[src/rtl/fetch_unit.sv]
// fetch_unit: front-end fetch stage feeding instruction_queue.
// Owns the fetch PC, issues sequential word reads to a fixed-latency
// pipelined instruction BRAM, tracks requests in flight, and buffers the
// returned words with their PCs in a show-ahead FIFO behind a valid/ready
// handshake. A redirect flushes everything in flight and restarts fetch.
// Optional build macro: FETCH_HALT_EN -- stop fetching once an ECALL or
// EBREAK word lands in the FIFO, until the next redirect or reset.
module fetch_unit #(
  parameter logic [31:0] RESET_PC    = 32'h0000_0000,
  parameter int          MEM_LATENCY = 2,
  parameter int          BUF_DEPTH   = 4
) (
  input  logic        clk_in,
  input  logic        rst_in,
  input  logic        redirect_valid_in,
  input  logic [31:0] redirect_pc_in,
  input  logic        ready_in,
  input  logic [31:0] imem_data_in,
  output logic        imem_en_out,
  output logic [31:0] imem_addr_out,
  output logic        valid_out,
  output logic [31:0] instruction_out,
  output logic [31:0] pc_out
);

  localparam int PTR_W = (BUF_DEPTH > 1) ? $clog2(BUF_DEPTH) : 1;
  localparam int CNT_W = $clog2(BUF_DEPTH + 1);
  localparam int OCC_W = $clog2(BUF_DEPTH + MEM_LATENCY + 1);
  localparam logic [PTR_W-1:0] PTR_LAST = PTR_W'(BUF_DEPTH - 1);

  typedef enum logic [1:0] {
    ST_START  = 2'd0,
    ST_FETCH  = 2'd1,
    ST_HALTED = 2'd2
  } state_e;

  state_e state_q, state_d;

  logic [31:0] fetch_pc_q, fetch_pc_d;

  // In-flight shadow of the BRAM pipeline: stage i holds the request that
  // was sampled i+1 edges ago.
  logic        infl_vld_q [MEM_LATENCY];
  logic [31:0] infl_pc_q  [MEM_LATENCY];

  // Return FIFO storage and bookkeeping.
  logic [31:0]      fifo_instr_q [BUF_DEPTH];
  logic [31:0]      fifo_pc_q    [BUF_DEPTH];
  logic [PTR_W-1:0] wr_ptr_q, wr_ptr_d;
  logic [PTR_W-1:0] rd_ptr_q, rd_ptr_d;
  logic [CNT_W-1:0] count_q, count_d;

  logic             push;
  logic             pop;
  logic             halt_push;
  logic [OCC_W-1:0] inflight_count;
  logic [OCC_W-1:0] occupancy;

  function automatic logic [PTR_W-1:0] ptr_inc(input logic [PTR_W-1:0] p);
    return (p == PTR_LAST) ? '0 : p + PTR_W'(1);
  endfunction

  // The oldest in-flight stage lines up with the cycle its data is on the bus.
  assign push = infl_vld_q[MEM_LATENCY-1];
  assign pop  = valid_out && ready_in;

`ifdef FETCH_HALT_EN
  // A system-call/breakpoint word landing in the FIFO stops further fetch;
  // the request in that same cycle is suppressed too.
  assign halt_push = push &&
                     ((imem_data_in == 32'h0000_0073) ||
                      (imem_data_in == 32'h0010_0073));
`else
  assign halt_push = 1'b0;
`endif

  // Count requests still travelling through the BRAM pipeline.
  always_comb begin
    inflight_count = '0;
    for (int i = 0; i < MEM_LATENCY; i++) begin
      inflight_count = inflight_count + OCC_W'(infl_vld_q[i]);
    end
    occupancy = OCC_W'(count_q) + inflight_count;
  end

  // FSM state register.
  always_ff @(posedge clk_in) begin
    if (!rst_in) begin
      state_q <= ST_START;
    end else begin
      state_q <= state_d;
    end
  end

  // FSM next-state logic; a redirect always lands in FETCH.
  always_comb begin
    state_d = state_q;
    case (state_q)
      ST_START:  state_d = ST_FETCH;
      ST_FETCH: begin
`ifdef FETCH_HALT_EN
        if (halt_push) begin
          state_d = ST_HALTED;
        end
`endif
      end
      ST_HALTED: state_d = ST_HALTED;
      default:   state_d = ST_START;
    endcase
    if (redirect_valid_in) begin
      state_d = ST_FETCH;
    end
  end

  // FSM output: issue a read only while fetching and while the words already
  // owed (buffered plus in flight) leave room in the FIFO. Pops in the same
  // cycle are deliberately not credited.
  always_comb begin
    imem_en_out = 1'b0;
    if (rst_in && (state_q == ST_FETCH) && !redirect_valid_in && !halt_push &&
        (occupancy < OCC_W'(BUF_DEPTH))) begin
      imem_en_out = 1'b1;
    end
  end

  assign imem_addr_out = fetch_pc_q;

  // Next fetch PC: redirect target (word aligned) or sequential advance.
  always_comb begin
    fetch_pc_d = fetch_pc_q;
    if (redirect_valid_in) begin
      fetch_pc_d = redirect_pc_in & 32'hFFFF_FFFC;
    end else if (imem_en_out) begin
      fetch_pc_d = fetch_pc_q + 32'd4;
    end
  end

  // Fetch PC register.
  always_ff @(posedge clk_in) begin
    if (!rst_in) begin
      fetch_pc_q <= RESET_PC;
    end else begin
      fetch_pc_q <= fetch_pc_d;
    end
  end

  // In-flight valid bits; a flush drops every outstanding response.
  always_ff @(posedge clk_in) begin
    if (!rst_in || redirect_valid_in) begin
      for (int i = 0; i < MEM_LATENCY; i++) begin
        infl_vld_q[i] <= 1'b0;
      end
    end else begin
      infl_vld_q[0] <= imem_en_out;
      for (int i = 1; i < MEM_LATENCY; i++) begin
        infl_vld_q[i] <= infl_vld_q[i-1];
      end
    end
  end

  // In-flight PCs travel alongside their valid bits; no reset needed.
  always_ff @(posedge clk_in) begin
    infl_pc_q[0] <= fetch_pc_q;
    for (int i = 1; i < MEM_LATENCY; i++) begin
      infl_pc_q[i] <= infl_pc_q[i-1];
    end
  end

  // FIFO pointer and count next-state.
  always_comb begin
    wr_ptr_d = push ? ptr_inc(wr_ptr_q) : wr_ptr_q;
    rd_ptr_d = pop  ? ptr_inc(rd_ptr_q) : rd_ptr_q;
    count_d  = count_q + CNT_W'(push) - CNT_W'(pop);
  end

  // FIFO bookkeeping registers; a redirect empties the buffer.
  always_ff @(posedge clk_in) begin
    if (!rst_in || redirect_valid_in) begin
      wr_ptr_q <= '0;
      rd_ptr_q <= '0;
      count_q  <= '0;
    end else begin
      wr_ptr_q <= wr_ptr_d;
      rd_ptr_q <= rd_ptr_d;
      count_q  <= count_d;
    end
  end

  // FIFO storage write; contents are qualified by count, so no reset.
  always_ff @(posedge clk_in) begin
    if (push) begin
      fifo_instr_q[wr_ptr_q] <= imem_data_in;
      fifo_pc_q[wr_ptr_q]    <= infl_pc_q[MEM_LATENCY-1];
    end
  end

  // Show-ahead head; outputs read as zero while the buffer is empty.
  assign valid_out       = (count_q != '0);
  assign instruction_out = valid_out ? fifo_instr_q[rd_ptr_q] : 32'h0;
  assign pc_out          = valid_out ? fifo_pc_q[rd_ptr_q]    : 32'h0;

endmodule

[config.mk]
export PLATFORM = asap7
export DESIGN_NAME = fetch_unit
export DESIGN_NICKNAME = d
export VERILOG_FILES = /design/src/rtl/fetch_unit.sv
export SDC_FILE = /design/constraint.sdc
export NUM_CORES = 1
export LEC_CHECK = 0
export ABC_AREA = 1
export BUFFER_PORTS_ARGS = -buffer_cell BUFx4_ASAP7_75t_R
export CAP_MARGIN = 20
export CORE_MARGIN = 0.75
export CORE_UTILIZATION = 45
export CORNER = BC
export CTS_CLUSTER_SIZE = 16
export DETAILED_ROUTE_END_ITERATION = 8
export PLACE_DENSITY = 0.7
export RECOVER_POWER = 100
export SLEW_MARGIN = 40
export SYNTH_ARGS = -nofsm -noshare
export SYNTH_HDL_FRONTEND = slang
export SYNTH_SLANG_ARGS = --single-unit
[constraint.sdc]
# times in ps, capacitances in fF
create_clock -name clk_in -period 320 [get_ports clk_in]
set_clock_uncertainty 10 [all_clocks]
set_input_delay 16 -clock clk_in [delete_from_list [all_inputs] [get_ports clk_in]]
set_output_delay 16 -clock clk_in [all_outputs]
set_load 0.5 [all_outputs]
After elaboration in Yosys (flattened, before gate mapping)
Memories as Yosys holds them, arrays and structs flattened. A register that Yosys moved wholly into a read port is not among the register bits.
Cells that the tools add are included.

storage, ports and cells
  memory bits (read-only) = 0
  memories kept = 4
  bits in writable memories = 322
  bits in latches = 0
  flip-flop bits (word level) = 41
  output and inout port bits = 98

memory list
  name          depth  width  rd ports  clocked after Yosys merged registers in  wr ports  line  source
  fifo_instr_q  4      32     1         1                                        1         47    logic [31:0] fifo_instr_q [BUF_DEPTH];
  fifo_pc_q     4      32     1         1                                        1         48    logic [31:0] fifo_pc_q [BUF_DEPTH];
  infl_pc_q     2      32     2         0                                        2         44    logic [31:0] infl_pc_q [MEM_LATENCY];
  infl_vld_q    2      1      2         0                                        2         43    logic infl_vld_q [MEM_LATENCY];

cells by class
  div/mod/pow operators = 0
  reductions and logical operators = 11
  shift operators = 0
  add/sub/neg operators = 7
  muxes and demuxes = 20
  equal/unequal tests = 5
  multiply operators = 0
  magnitude comparators = 1
  bitwise operators = 3

operators with widths
  cell                     number
  $mux W32                 4
  $add A32 B3 Y32 const B  1
  $mux W2                  6
  $mux W1                  9
  $eq A2 B2 Y1 const B     3
  $pmux W2 S3              1
  $add A2 B1 Y2 const B    2
  $logic_and A1 B1 Y1      4
  $add A3 B1 Y3            1
  $add A3 B2 Y3            1
  $lt A3 B3 Y1 const B     1
  $reduce_bool A3 Y1       1
  $sub A3 B1 Y3            1
  $add A1 B1 Y2            1
  $eq A2 B1 Y1 const B     1
  $logic_not A1 Y1         2
  $logic_not A2 Y1         1
  $ne A2 B2 Y1 const B     1
  $or A1 B1 Y1             2
  $reduce_bool A2 Y1       1
  $reduce_or A2 Y1         1
  $logic_or A1 B1 Y1       1
  $not A1 Y1               1

Logic depth before layout (Yosys ltp)
Gate-level depths: netlist (run 1).
An unclocked memory read counts as a cell.

  depth after elaboration = 8
  depth in mapped cells = 11
  gate-level depth less buffers = 10

Least setup slack after synthesis (run 1)
OpenSTA, ideal clock, no wires.

  kind = reg-to-reg
  from = reg count_q[0]
  to = reg count_q[1]
  clock period less this slack = 236.7 ps
  required time = 294.7 ps
  arrival time = 211.4 ps
  cell stages (with the launch flop) = 11
  library setup time = 15.3 ps
  path slack = 83.3 ps
  buffers on the path = 1
  path through = DFFHQNx1 > AND3x1 > BUFx3 > INVx4 > NAND2x2 > XOR2x1 > OR2x2 > INVx1 > FAx1 > INVx1 > AND3x1

between the ends
  longest elaborated chain between the ends = 3
  elaborated cells on any way between the ends = 4
  classes of those cells = add/sub: 2; reduce/logical: 2

ends and longest elaborated chain
  what                      line  source
  start: declaration        51    logic [CNT_W-1:0] count_q, count_d;
  start signal: assignment  185   count_q <= count_d;
  $reduce_bool A3 Y1        198   assign valid_out = (count_q != '0);
  named net valid_out       21    output logic valid_out,
  $logic_and A1 B1 Y1       65    assign pop = valid_out && ready_in;
  $sub A3 B1 Y3             173   count_d = count_q + CNT_W'(push) - CNT_W'(pop);

The timed path passes the listed nets, and every way through them passes these cells.
A chain may end at the register's enable or synchronous reset.

Final worst setup path (run 1)
  from = reg count_q[0]
  to = out instruction_out[5]

between the ends
  longest elaborated chain between the ends = 2

ends and longest elaborated chain
  what                line  source
  $reduce_bool A3 Y1  198
  $mux W32            199   assign instruction_out = valid_out ? fifo_instr_q[rd_ptr_q] : 32'h0;
  end: declaration    22    output logic [31:0] instruction_out,

No other way between the ends.

==> results.md, run 1 <==
- Global-route wire length before repair: 7.32 mm
- Critical Path Start: count_q[0]$_SDFF_PP0_
- Clock Latency Late Sink: 74 ps
- Fmax: 3160 MHz
- Final Util: 54.1%
- Leak pwr: 167 nW
- Fin cells: 2188
- Post-Syn Instances: 1634
- Nets@finish: 2092
- DRC viols: 0
- Sequential group share of total power: 51.0%
- Total wire length: 4.58 mm
- Setup_tns: 0 ps
- Distinct cell type count after synthesis: 31
- Vias per cell: 7.19
- Io pins: 166
- M2 WL: 1.75 mm
- Worst min-delay path class: in2reg
- DRT iter0 DRCs: 305
- Total power draw: 0.00376 W
- Worst Path Arrival: 290 ps
- Synth Cell Area: 222 µm²
- Avg WL per Cell: 2.09 µm
- R2R setup slack: 9 ps
- Psw: 0.000893 W
- Post-synth ARST share: 0%
- Peak VDD IR: 0.00608 V
- Routed wl M3: 2.31 mm
- Via count: 15.7k
- Internal power: 0.00287 W
- Synth Warn #: 1
- Max-Cap Viols: 0
- Worst Setup Start Kind: flop
- DIE WIDTH: 23.7 µm
- Clock Tree Buf Depth: 3
- Largest area contributor in the netlist: DFFHQNx1
- Vias in the first global route: 15.1k
- Dominant cells by area after synthesis: DFFHQNx1, AO21x1, OAI21x1
- CTS tree: built
- Num rows: 82
- Post-synth top cells: AO21x1, DFFHQNx1, NAND2x1
- Switching Share: 23.7%
- M4 WL: 406 µm
- H-tree depth: 1
- Die height: 23.7 µm
- Fin worst setup slack: 3.93 ps
- DPL Wire Length: 2.77 mm
- I/O Buffers: 159
- RSZ-0062 raised after global routing: false
- Core box area: 491 µm²
- Cells after DPL: 1858
- Total CTS buffers: 25
- Initial Utilization: 45.3%
- Hold Vio Cnt, Final: 0
- Yosys top cell area share: 46.0%
- Worst Path Max Fanout: 62
- Number of synthesized register bits: 351
- Final ANT Viol Nets: 0
- Pwr dens: 14100 mW/mm²
- CTS root buf: BUFx8
- CP Capture Point: instruction_out[5]
- Pin count of the biggest net entering global routing: 125
- Register area share after synthesis: 46.0%
- CTS Sinks: 351
- Worst EP required: 294 ps
- Crit path capture type: primary output
- Logic gate share of total power: 15.3%
- Worst R2R End: fifo_instr_q[2][17]$_DFFE_PP_
- Slew headroom: 32.1%
- Share of layout cells above drive strength 1: 35.3%
- Slew @ Worst Pin: 217 ps
- Mapped Avg Cell Area: 0.136 µm²
- # diodes: 0
- Reg2reg start: infl_vld_q[0][1]$_SDFF_PP0_
- Overflow left after global routing: 0
- Total GRT Usage: 9.80%
- Worst slack at placement: 65.5 ps
- Min Clock Period, post-route: 316 ps
- DIE AREA: 563 µm²
- Clk network pwr share: 33.7%
- Uppermost routed layer: M5
- Final Setup Violations: 0
- R2r worst-path depth: 6
- Crit Path Category: reg2out
- Router iterations before antenna repair: 4
- Final-layout fill cell count: 2347
- Part of the cycle the worst path needs: 98.8%
- Post_cts resized: 0
- Clk slew on worst S/H paths: 12 ps
- Commonest register cell after synthesis: DFFHQNx1
- Status: completed
- Slew Limit Fails: 0
- Placer congestion estimate: 0.524
- Most instantiated library cell after synthesis: AO21x1
- Layout area overhead: 19.5%
[per-stage QoR]
step / area (µm²) / hold slack, ps
2_1_floorplan: 223 / 6.23
5_1_grt: 266 / 2.26
3_5_place_dp: 237 / 18.4
3_3_place_gp: 237 / 18.4
4_1_cts: 267 / 2.21
6_report: 266 / 4.46
[layer usage]
layer | GRT usage [%] | vias up
M3 | 21.2 | 789
M5 | 1.54 | 0
M1 | - | 6269
M6 | 0 | 0
M2 | 22.4 | 8561
M7 | 0 | -
M4 | 2.31 | 118
[how the worst min path moves through the flow]
stage | start | end | cells past startpoint
floorplan | rst_in | state_q[0]$_SDFFE_PN0P_ | 1
global route | imem_data_in[8] | fifo_instr_q[1][8]$_DFFE_PP_ | 6
finish | imem_data_in[16] | fifo_instr_q[2][16]$_DFFE_PP_ | 6
detailed placement | infl_pc_q[0][3]$_DFF_P_ | infl_pc_q[0][35]$_DFF_P_ | 1
global placement | infl_pc_q[0][11]$_DFF_P_ | infl_pc_q[0][43]$_DFF_P_ | 1
CTS | imem_data_in[14] | fifo_instr_q[1][14]$_DFFE_PP_ | 6
[flip-flops by register name, indices dropped and copies added (netlist names), named ones only]
| signal | flops |
|---|---|
| count_q | 3 |
| fifo_instr_q | 128 |
| fifo_pc_q | 120 |
| imem_addr_out | 30 |
| infl_pc_q | 60 |
| infl_vld_q | 2 |
| rd_ptr_q | 2 |
| state_q | 2 |
| wr_ptr_q | 2 |
[worst max-delay path, stage by stage, from the launching register on]
cell and delay, ps:
DFFHQNx1 52, AND3x2 33, BUFx6f 35, AOI21x1 22
BUFx4 26
[logic make-up (layout without fill, tap and decap cells)]
kind of cell / count (synthesis) / after routing / synth area share, %
xor gates and xnor gates: 10 / 10 / 0.728
DFF: 351 / 351 / 46.0
other: 1 / 4 / 0.0197
buffers and inverters: 217 / 604 / 6.38
and+or+nand+nor: 289 / 289 / 12.3
AOI/OAI and AO/OA: 765 / 765 / 34.5
adders and majority gates: 1 / 1 / 0.0918
[area by class of cell]
class | count | area, µm² | area share, %
clock buffers | 27 | 7.73 | 2.91
clock inverters | 1 | 0.146 | 0.0548
inverters | 86 | 3.89 | 1.46
multi-input cells | 1065 | 106 | 39.8
flip-flops and latches | 351 | 102 | 38.5
well taps | 164 | 4.78 | 1.80
tie cells | 4 | 0.175 | 0.0658
repair buffers | 490 | 41.0 | 15.4
[repair_timing]
action / 4_1_cts / 5_1_grt
hold endpoints to repair: 170 / 0
hold buffers: 302 / 0
setup buffers: 0 / 0
[power groups by stage]
stage | Combinational [W] | Sequential [W] | Clock [W]
2_1_floorplan | 0.000412 | 0.00196 | 0
3_3_place_gp | 0.000489 | 0.00197 | 0
3_5_place_dp | 0.000493 | 0.00197 | 0
4_1_cts | 0.000576 | 0.00192 | 0.00128
5_1_grt | 0.000601 | 0.00192 | 0.00133
6_report | 0.000576 | 0.00192 | 0.00127
[cells in the final DEF, fill, tap and decap left out]
cell / netlist / routed
AO21x1: 371 / 371
DFFHQNx1: 351 / 350
BUFx2: 101 / 319
NAND2x1: 173 / 173
BUFx4: 0 / 159
OAI21x1: 134 / 134
OA21x2: 133 / 133
AOI21x1: 120 / 120
INVx1: 79 / 80
AND2x2: 30 / 31
NOR2x1: 30 / 30
BUFx16f: 0 / 22
NAND3x1: 16 / 16
AND3x1: 13 / 12
NOR2x2: 8 / 8
XOR2x2: 8 / 8
BUFx6f: 5 / 8
AOI22x1: 7 / 7
BUFx3: 24 / 6
OR2x2: 4 / 4
INVx2: 6 / 4
NAND2x2: 4 / 4
AND4x1: 4 / 4
OR3x1: 4 / 4
TIELOx1: 1 / 4
BUFx8: 0 / 3
AND3x2: 0 / 1
INVx4: 1 / 1
XOR2x1: 1 / 1
INVx3: 0 / 1
XNOR2x2: 1 / 1
NOR3x1: 1 / 1
OR4x1: 1 / 1
FAx1: 1 / 1
DFFHQNx2: 0 / 1
INVx8: 0 / 1
Note: power is estimated with default switching activity, not from simulation.
==> run 2: changes to the inputs <==
--- a/config.mk
+++ b/config.mk
@@ -15,6 +15,8 @@
 export DETAILED_ROUTE_END_ITERATION = 8
 export PLACE_DENSITY = 0.7
 export RECOVER_POWER = 100
+export SETUP_SLACK_MARGIN = 10.0
+export SKIP_CTS_REPAIR_TIMING = 1
 export SLEW_MARGIN = 40
 export SYNTH_ARGS = -nofsm -noshare
 export SYNTH_HDL_FRONTEND = slang
==> constraint.sdc (replaced) <==
# times in ps, capacitances in fF
create_clock -name clk_in -period 300 [get_ports clk_in]
set_clock_uncertainty 10 [all_clocks]
set_input_delay 15 -clock clk_in [delete_from_list [all_inputs] [get_ports clk_in]]
set_output_delay 15 -clock clk_in [all_outputs]
set_load 0.5 [all_outputs]
==> results.md, run 2 (synthesis results as in run 1) <==
- Total CTS buffers: 26
- Pin count of the biggest net entering global routing: 125
- CTS root buf: BUFx8
- Worst Path Arrival: 264 ps
- Router iterations before antenna repair: 4
- Peak VDD IR: 0.00686 V
- Die height: 23.7 µm
- Total wire length: 4.84 mm
- Total power draw: 0.00414 W
- Min Clock Period, post-route: 289 ps
- Largest reg by FF count: fifo_instr_q
- Final Util: 54.8%
- Global-route wire length before repair: 6.93 mm
- Final-layout fill cell count: 2342
- Max-Cap Viols: 0
- Clock Tree Buf Depth: 3
- Slew Limit Fails: 0
- Cells after DPL: 1858
- Crit Path Category: reg2out
- Clk slew on worst S/H paths: 11 ps
- Num rows: 82
- Psw: 0.000975 W
- Fin cells: 2201
- CTS tree: built
- Clk network pwr share: 35.6%
- Vias in the first global route: 13.5k
- RSZ-0062 raised after global routing: true
- Slew headroom: 34.7%
- DIE AREA: 563 µm²
- Leading cell types in the layout, fill and taps excluded: AO21x1, DFFHQNx1, BUFx2
- DRT iter0 DRCs: 276
- Worst Hold Slack: -0.206 ps
- I/O Buffers: 159
- Part of the cycle the worst path needs: 96.2%
- # diodes: 0
- Pwr dens: 15400 mW/mm²
- Layout area overhead: 21.1%
- DIE WIDTH: 23.7 µm
- Internal power: 0.00316 W
- Clock Latency Late Sink: 73 ps
- Final ANT Viol Nets: 0
- Top Registers: fifo_instr_q (128), fifo_pc_q (120), infl_pc_q (60)
- Vias per cell: 7.30
- Nets@finish: 2104
- Avg WL per Cell: 2.20 µm
- Core box area: 491 µm²
- Worst min-delay path class: in2reg
- Placer congestion estimate: 0.529
- Status: finished with violations
- Switching Share: 23.6%
- Hold Vio Cnt, Final: 1
- Share of layout cells above drive strength 1: 35.9%
- Total GRT Usage: 9.37%
- Leak pwr: 173 nW
- Crit path capture type: primary output
- Initial Utilization: 45.3%
- Slew @ Worst Pin: 209 ps
- Worst Path Max Fanout: 62
- DRC viols: 0
- Fmax: 3460 MHz
- Worst Setup Start Kind: flop
- Final Setup Violations: 0
- Failing checks: negative hold slack
- Sequential group share of total power: 49.5%
- H-tree depth: 1
- DPL Wire Length: 2.74 mm
- Worst EP required: 275 ps
- Most common cell after layout, fill and taps aside: AO21x1
- Logic gate share of total power: 15.0%
- Max reg flops: 128
- Via count: 16.1k
- Io pins: 166
- CTS Sinks: 351
- Overflow left after global routing: 0
## run 2: cell types whose count changed in the layout (fill, tap and decap cells not counted), moves of 3 or more
cell	before	now
BUFx3	6	10
BUFx6f	8	4
BUFx12f	0	3
BUFx16f	22	25
BUFx4f	0	3
## run 2: power by group through the flow
| stage | logic [W] | clock network [W] | registers [W] |
|---|---|---|---|
| after floorplan | 0.000439 | 0 | 0.00209 |
| after global placement | 0.000522 | 0 | 0.00210 |
| after detailed placement | 0.000526 | 0 | 0.00210 |
| after CTS | 0.000528 | 0.00148 | 0.00205 |
| after global routing | 0.000645 | 0.00154 | 0.00205 |
| final | 0.000619 | 0.00147 | 0.00205 |
## run 2: critical path: stages (launching register included)
cell and delay (ps):
DFFHQNx1 53, BUFx6f 34, AO21x1 28, AO21x1 18, AOI21x1 9, BUFx4 23
## run 2: final cells by class
cell class,instances,area [µm²],area share (%)
repair buffers,499,42.9,15.9
inverters,86,4.01,1.49
tie cells,4,0.175,0.0649
well taps,164,4.78,1.77
repair inverters,2,0.146,0.0541
clock buffers,29,8.73,3.24
multi-input cells,1065,106,39.3
flip-flops and latches,351,102,38.0
clock inverters,1,0.350,0.130
## run 2: layer usage
metal / vias up / routed length [µm] / global-route usage, %
M3: 885 / 2380 / 18.9
M7: - / 0 / 0
M2: 8753 / 1870 / 22.6
M4: 126 / 470 / 2.07
M6: 0 / 0 / 0
M1: 6294 / - / -
M5: 0 / 123 / 2.03
## run 2: final timing paths
check / startpoint / to / slack, ps / cells past startpoint
worst max-delay path: flop / instruction_out[6] / 11 / 5
worst min-delay path: redirect_valid_in / state_q[1]$_SDFFE_PP0N_ / -0.2 / 4
worst max register to register: infl_vld_q[0][1]$_SDFF_PP0_ / fifo_instr_q[0][5]$_DFFE_PP_ / 13 / 6
worst min register to register: infl_pc_q[0][7]$_DFF_P_ / infl_pc_q[0][39]$_DFF_P_ / 14 / 1
## run 2: per-stage QoR
stage               instance area, µm²  TNS, ps  setup slack (ps)
floorplan                          223        0              63.3
global placement                   237        0              63.4
detailed placement                 237        0              65.0
CTS                                246    -19.7             -3.14
global route                       269        0              4.47
finish                             269        0              11.3
==> run 3: changes to the inputs <==
--- a/config.mk
+++ b/config.mk
@@ -5,7 +5,6 @@
 export SDC_FILE = /design/constraint.sdc
 export NUM_CORES = 1
 export LEC_CHECK = 0
-export ABC_AREA = 1
 export BUFFER_PORTS_ARGS = -buffer_cell BUFx4_ASAP7_75t_R
 export CAP_MARGIN = 20
 export CORE_MARGIN = 0.75
@@ -13,6 +12,7 @@
 export CORNER = BC
 export CTS_CLUSTER_SIZE = 16
 export DETAILED_ROUTE_END_ITERATION = 8
+export MAX_ROUTING_LAYER = M5
 export PLACE_DENSITY = 0.7
 export RECOVER_POWER = 100
 export SETUP_SLACK_MARGIN = 10.0
==> constraint.sdc (replaced) <==
# times in ps, capacitances in fF
create_clock -name clk_in -period 270 [get_ports clk_in]
set_clock_uncertainty 10 [all_clocks]
set_input_delay 13.5 -clock clk_in [delete_from_list [all_inputs] [get_ports clk_in]]
set_output_delay 13.5 -clock clk_in [all_outputs]
set_load 0.5 [all_outputs]
==> results.md, run 3 <==
- Status: finished with violations
- Failing checks: negative setup slack
- Register area share after synthesis: 46.0%
- Clock Tree Buf Depth: 3
- Max-Cap Viols: 0
- Slowest CP cell: DFFHQNx3
- Dominant cells by area after synthesis: DFFHQNx1, NAND2x1, OA211x2
- GR Util M2: 23.0%
- DRC viols: 0
- Global-route M4 utilization: 2.03%
- Final ANT Viol Nets: 0
- Post-synth top cells: DFFHQNx1, INVx1, NAND2x1
- Distinct cell type count after synthesis: 37
- CTS tree: built
- I/O Buffers: 159
- DIE AREA: 563 µm²
- DP Area: 240 µm²
- Max stage delay on crit path: 59 ps
- DIE WIDTH: 23.7 µm
- Worst Hold Slack: 2.49 ps
- CP bufs+invs: 4
- Nets@finish: 2206
- Post-synth ARST share: 0%
- Leak pwr: 205 nW
- Post-Syn Instances: 1703
- Top Registers: fifo_instr_q (128), fifo_pc_q (120), infl_pc_q (60)
- Hold Vio Cnt, Final: 0
- CTS Sinks: 351
- DPL Wire Length: 2.80 mm
- Core box area: 491 µm²
- Vias per cell: 6.99
- Overflow left after global routing: 0
- Total GRT Usage: 12.2%
- Max reg flops: 128
- # diodes: 0
- Commonest register cell after synthesis: DFFHQNx1
- Final Setup Violations: 59
- Part of the cycle the worst path needs: 104%
- Worst slack at placement: 42.1 ps
- Worst Path Arrival: 257 ps
- Pwr dens: 16000 mW/mm²
- Peak VDD IR: 0.00796 V
- Fmax: 3560 MHz
- Fin worst setup slack: -10.6 ps
- Final-layout fill cell count: 2388
- Worst Path Max Fanout: 7
- Largest area contributor in the netlist: DFFHQNx1
- Crit Path Category: reg2out
- Vias in the first global route: 13.5k
- GR Layer Usage M3: 18.8%
- RSZ-0062 raised after global routing: true
- H-tree depth: 1
- DRT iter0 DRCs: 329
- Largest reg by FF count: fifo_instr_q
- Clk slew on worst S/H paths: 12 ps
- Die height: 23.7 µm
- Min Clock Period, post-route: 281 ps
- Initial Utilization: 45.3%
- Worst EP required: 247 ps
- Layout area overhead: 24.4%
- Placer congestion estimate: 0.548
- Yosys top cell area share: 46.0%
- CTS root buf: BUFx8
- Setup_tns: -329 ps
- Via count: 16.1k
- Total wire length: 4.93 mm
- Synth Cell Area: 222 µm²
- Clock Latency Late Sink: 73 ps
- Mapped Avg Cell Area: 0.131 µm²
- Most common cell after layout, fill and taps aside: DFFHQNx1
- Most instantiated library cell after synthesis: DFFHQNx1
- Avg WL per Cell: 2.14 µm
- R2R setup slack: -4 ps
- Number of synthesized register bits: 351
- Synth Warn #: 1
- Pin count of the biggest net entering global routing: 133
- Top Family by Delay on Critical Path: buffers and inverters
- Crit path capture type: primary output
- Fin area: 277 µm²
- Slew @ Worst Pin: 122 ps
- Slew Limit Fails: 0
- Io pins: 166
- Top Usage Layer GRT: M2
- Leading cell types in the layout, fill and taps excluded: DFFHQNx1, BUFx2, INVx1
- Total CTS buffers: 25
- Critical path, cell by cell: BUFx24, BUFx12f, BUFx16f, NAND2x2, OA211x2, OA21x2, BUFx6f
- Share of layout cells above drive strength 1: 47.8%
- Worst min-delay path class: in2reg
- Num rows: 82
- Worst Setup Start Kind: flop
- Slew headroom: 62.0%
- Router iterations before antenna repair: 4
- Global-route wire length before repair: 6.87 mm
run 3: final timing paths:
kind                                        end  cells past startpoint                         from
setup / recovery            instruction_out[23]                      7                         flop
hold / removal    fifo_instr_q[0][17]$_DFFE_PP_                      6             imem_data_in[17]
setup reg to reg  fifo_instr_q[1][19]$_DFFE_PP_                      7  infl_vld_q[0][1]$_SDFF_PP0_
hold reg to reg        infl_pc_q[0][34]$_DFF_P_                      1      infl_pc_q[0][2]$_DFF_P_
run 3: where the power goes:
group	internal, W	switching, W	total [W]
registers	0.00216	0.000123	0.00228
clock network	0.000849	0.000708	0.00156
logic	0.000389	0.000197	0.000586
run 3: worst min-delay path: stages:
cell and delay, ps:
BUFx2 10, BUFx2 12, BUFx2 12, BUFx4 17
BUFx2 15, AO21x1 16
run 3: cells by family (layout without fill, tap and decap cells):
family	Yosys count	count (layout)	synth area share, %
AOI/OAI and AO/OA	528	528	25.5
other	1	4	0.0197
buffers and inverters	326	766	8.19
and+or+nand+nor	488	488	19.6
adders and majority gates	2	2	0.151
DFF	351	351	46.0
xor gates and xnor gates	7	7	0.505
run 3: metal layers:
| metal | vias up | wire, µm |
|---|---|---|
| M1 | 6471 | - |
| M5 | 0 | 100 |
| M3 | 813 | 2430 |
| M4 | 115 | 425 |
| M7 | - | 0 |
| M6 | 0 | 0 |
| M2 | 8748 | 1970 |
run 3: layout make-up:
| cell class | count | area (µm²) | share of cell area (%) |
|---|---|---|---|
| clock buffers | 35 | 8.31 | 3.00 |
| clock inverters | 1 | 0.146 | 0.0527 |
| inverters | 201 | 8.79 | 3.18 |
| multi-input cells | 1025 | 103 | 37.4 |
| flip-flops and latches | 351 | 102 | 37.0 |
| well taps | 164 | 4.78 | 1.73 |
| tie cells | 4 | 0.175 | 0.0632 |
| repair buffers | 528 | 48.7 | 17.6 |
| repair inverters | 1 | 0.0437 | 0.0158 |
run 3: metrics by stage:
step / utilization [%] / power, W / std cells
2_1_floorplan: - / 0.00269 / 1706
3_3_place_gp: 48.7 / 0.00281 / 1945
3_5_place_dp: 48.7 / 0.00281 / 1945
4_1_cts: 50.5 / 0.00433 / 1981
5_1_grt: 56.3 / 0.00453 / 2310
6_report: 56.3 / 0.00443 / 2310
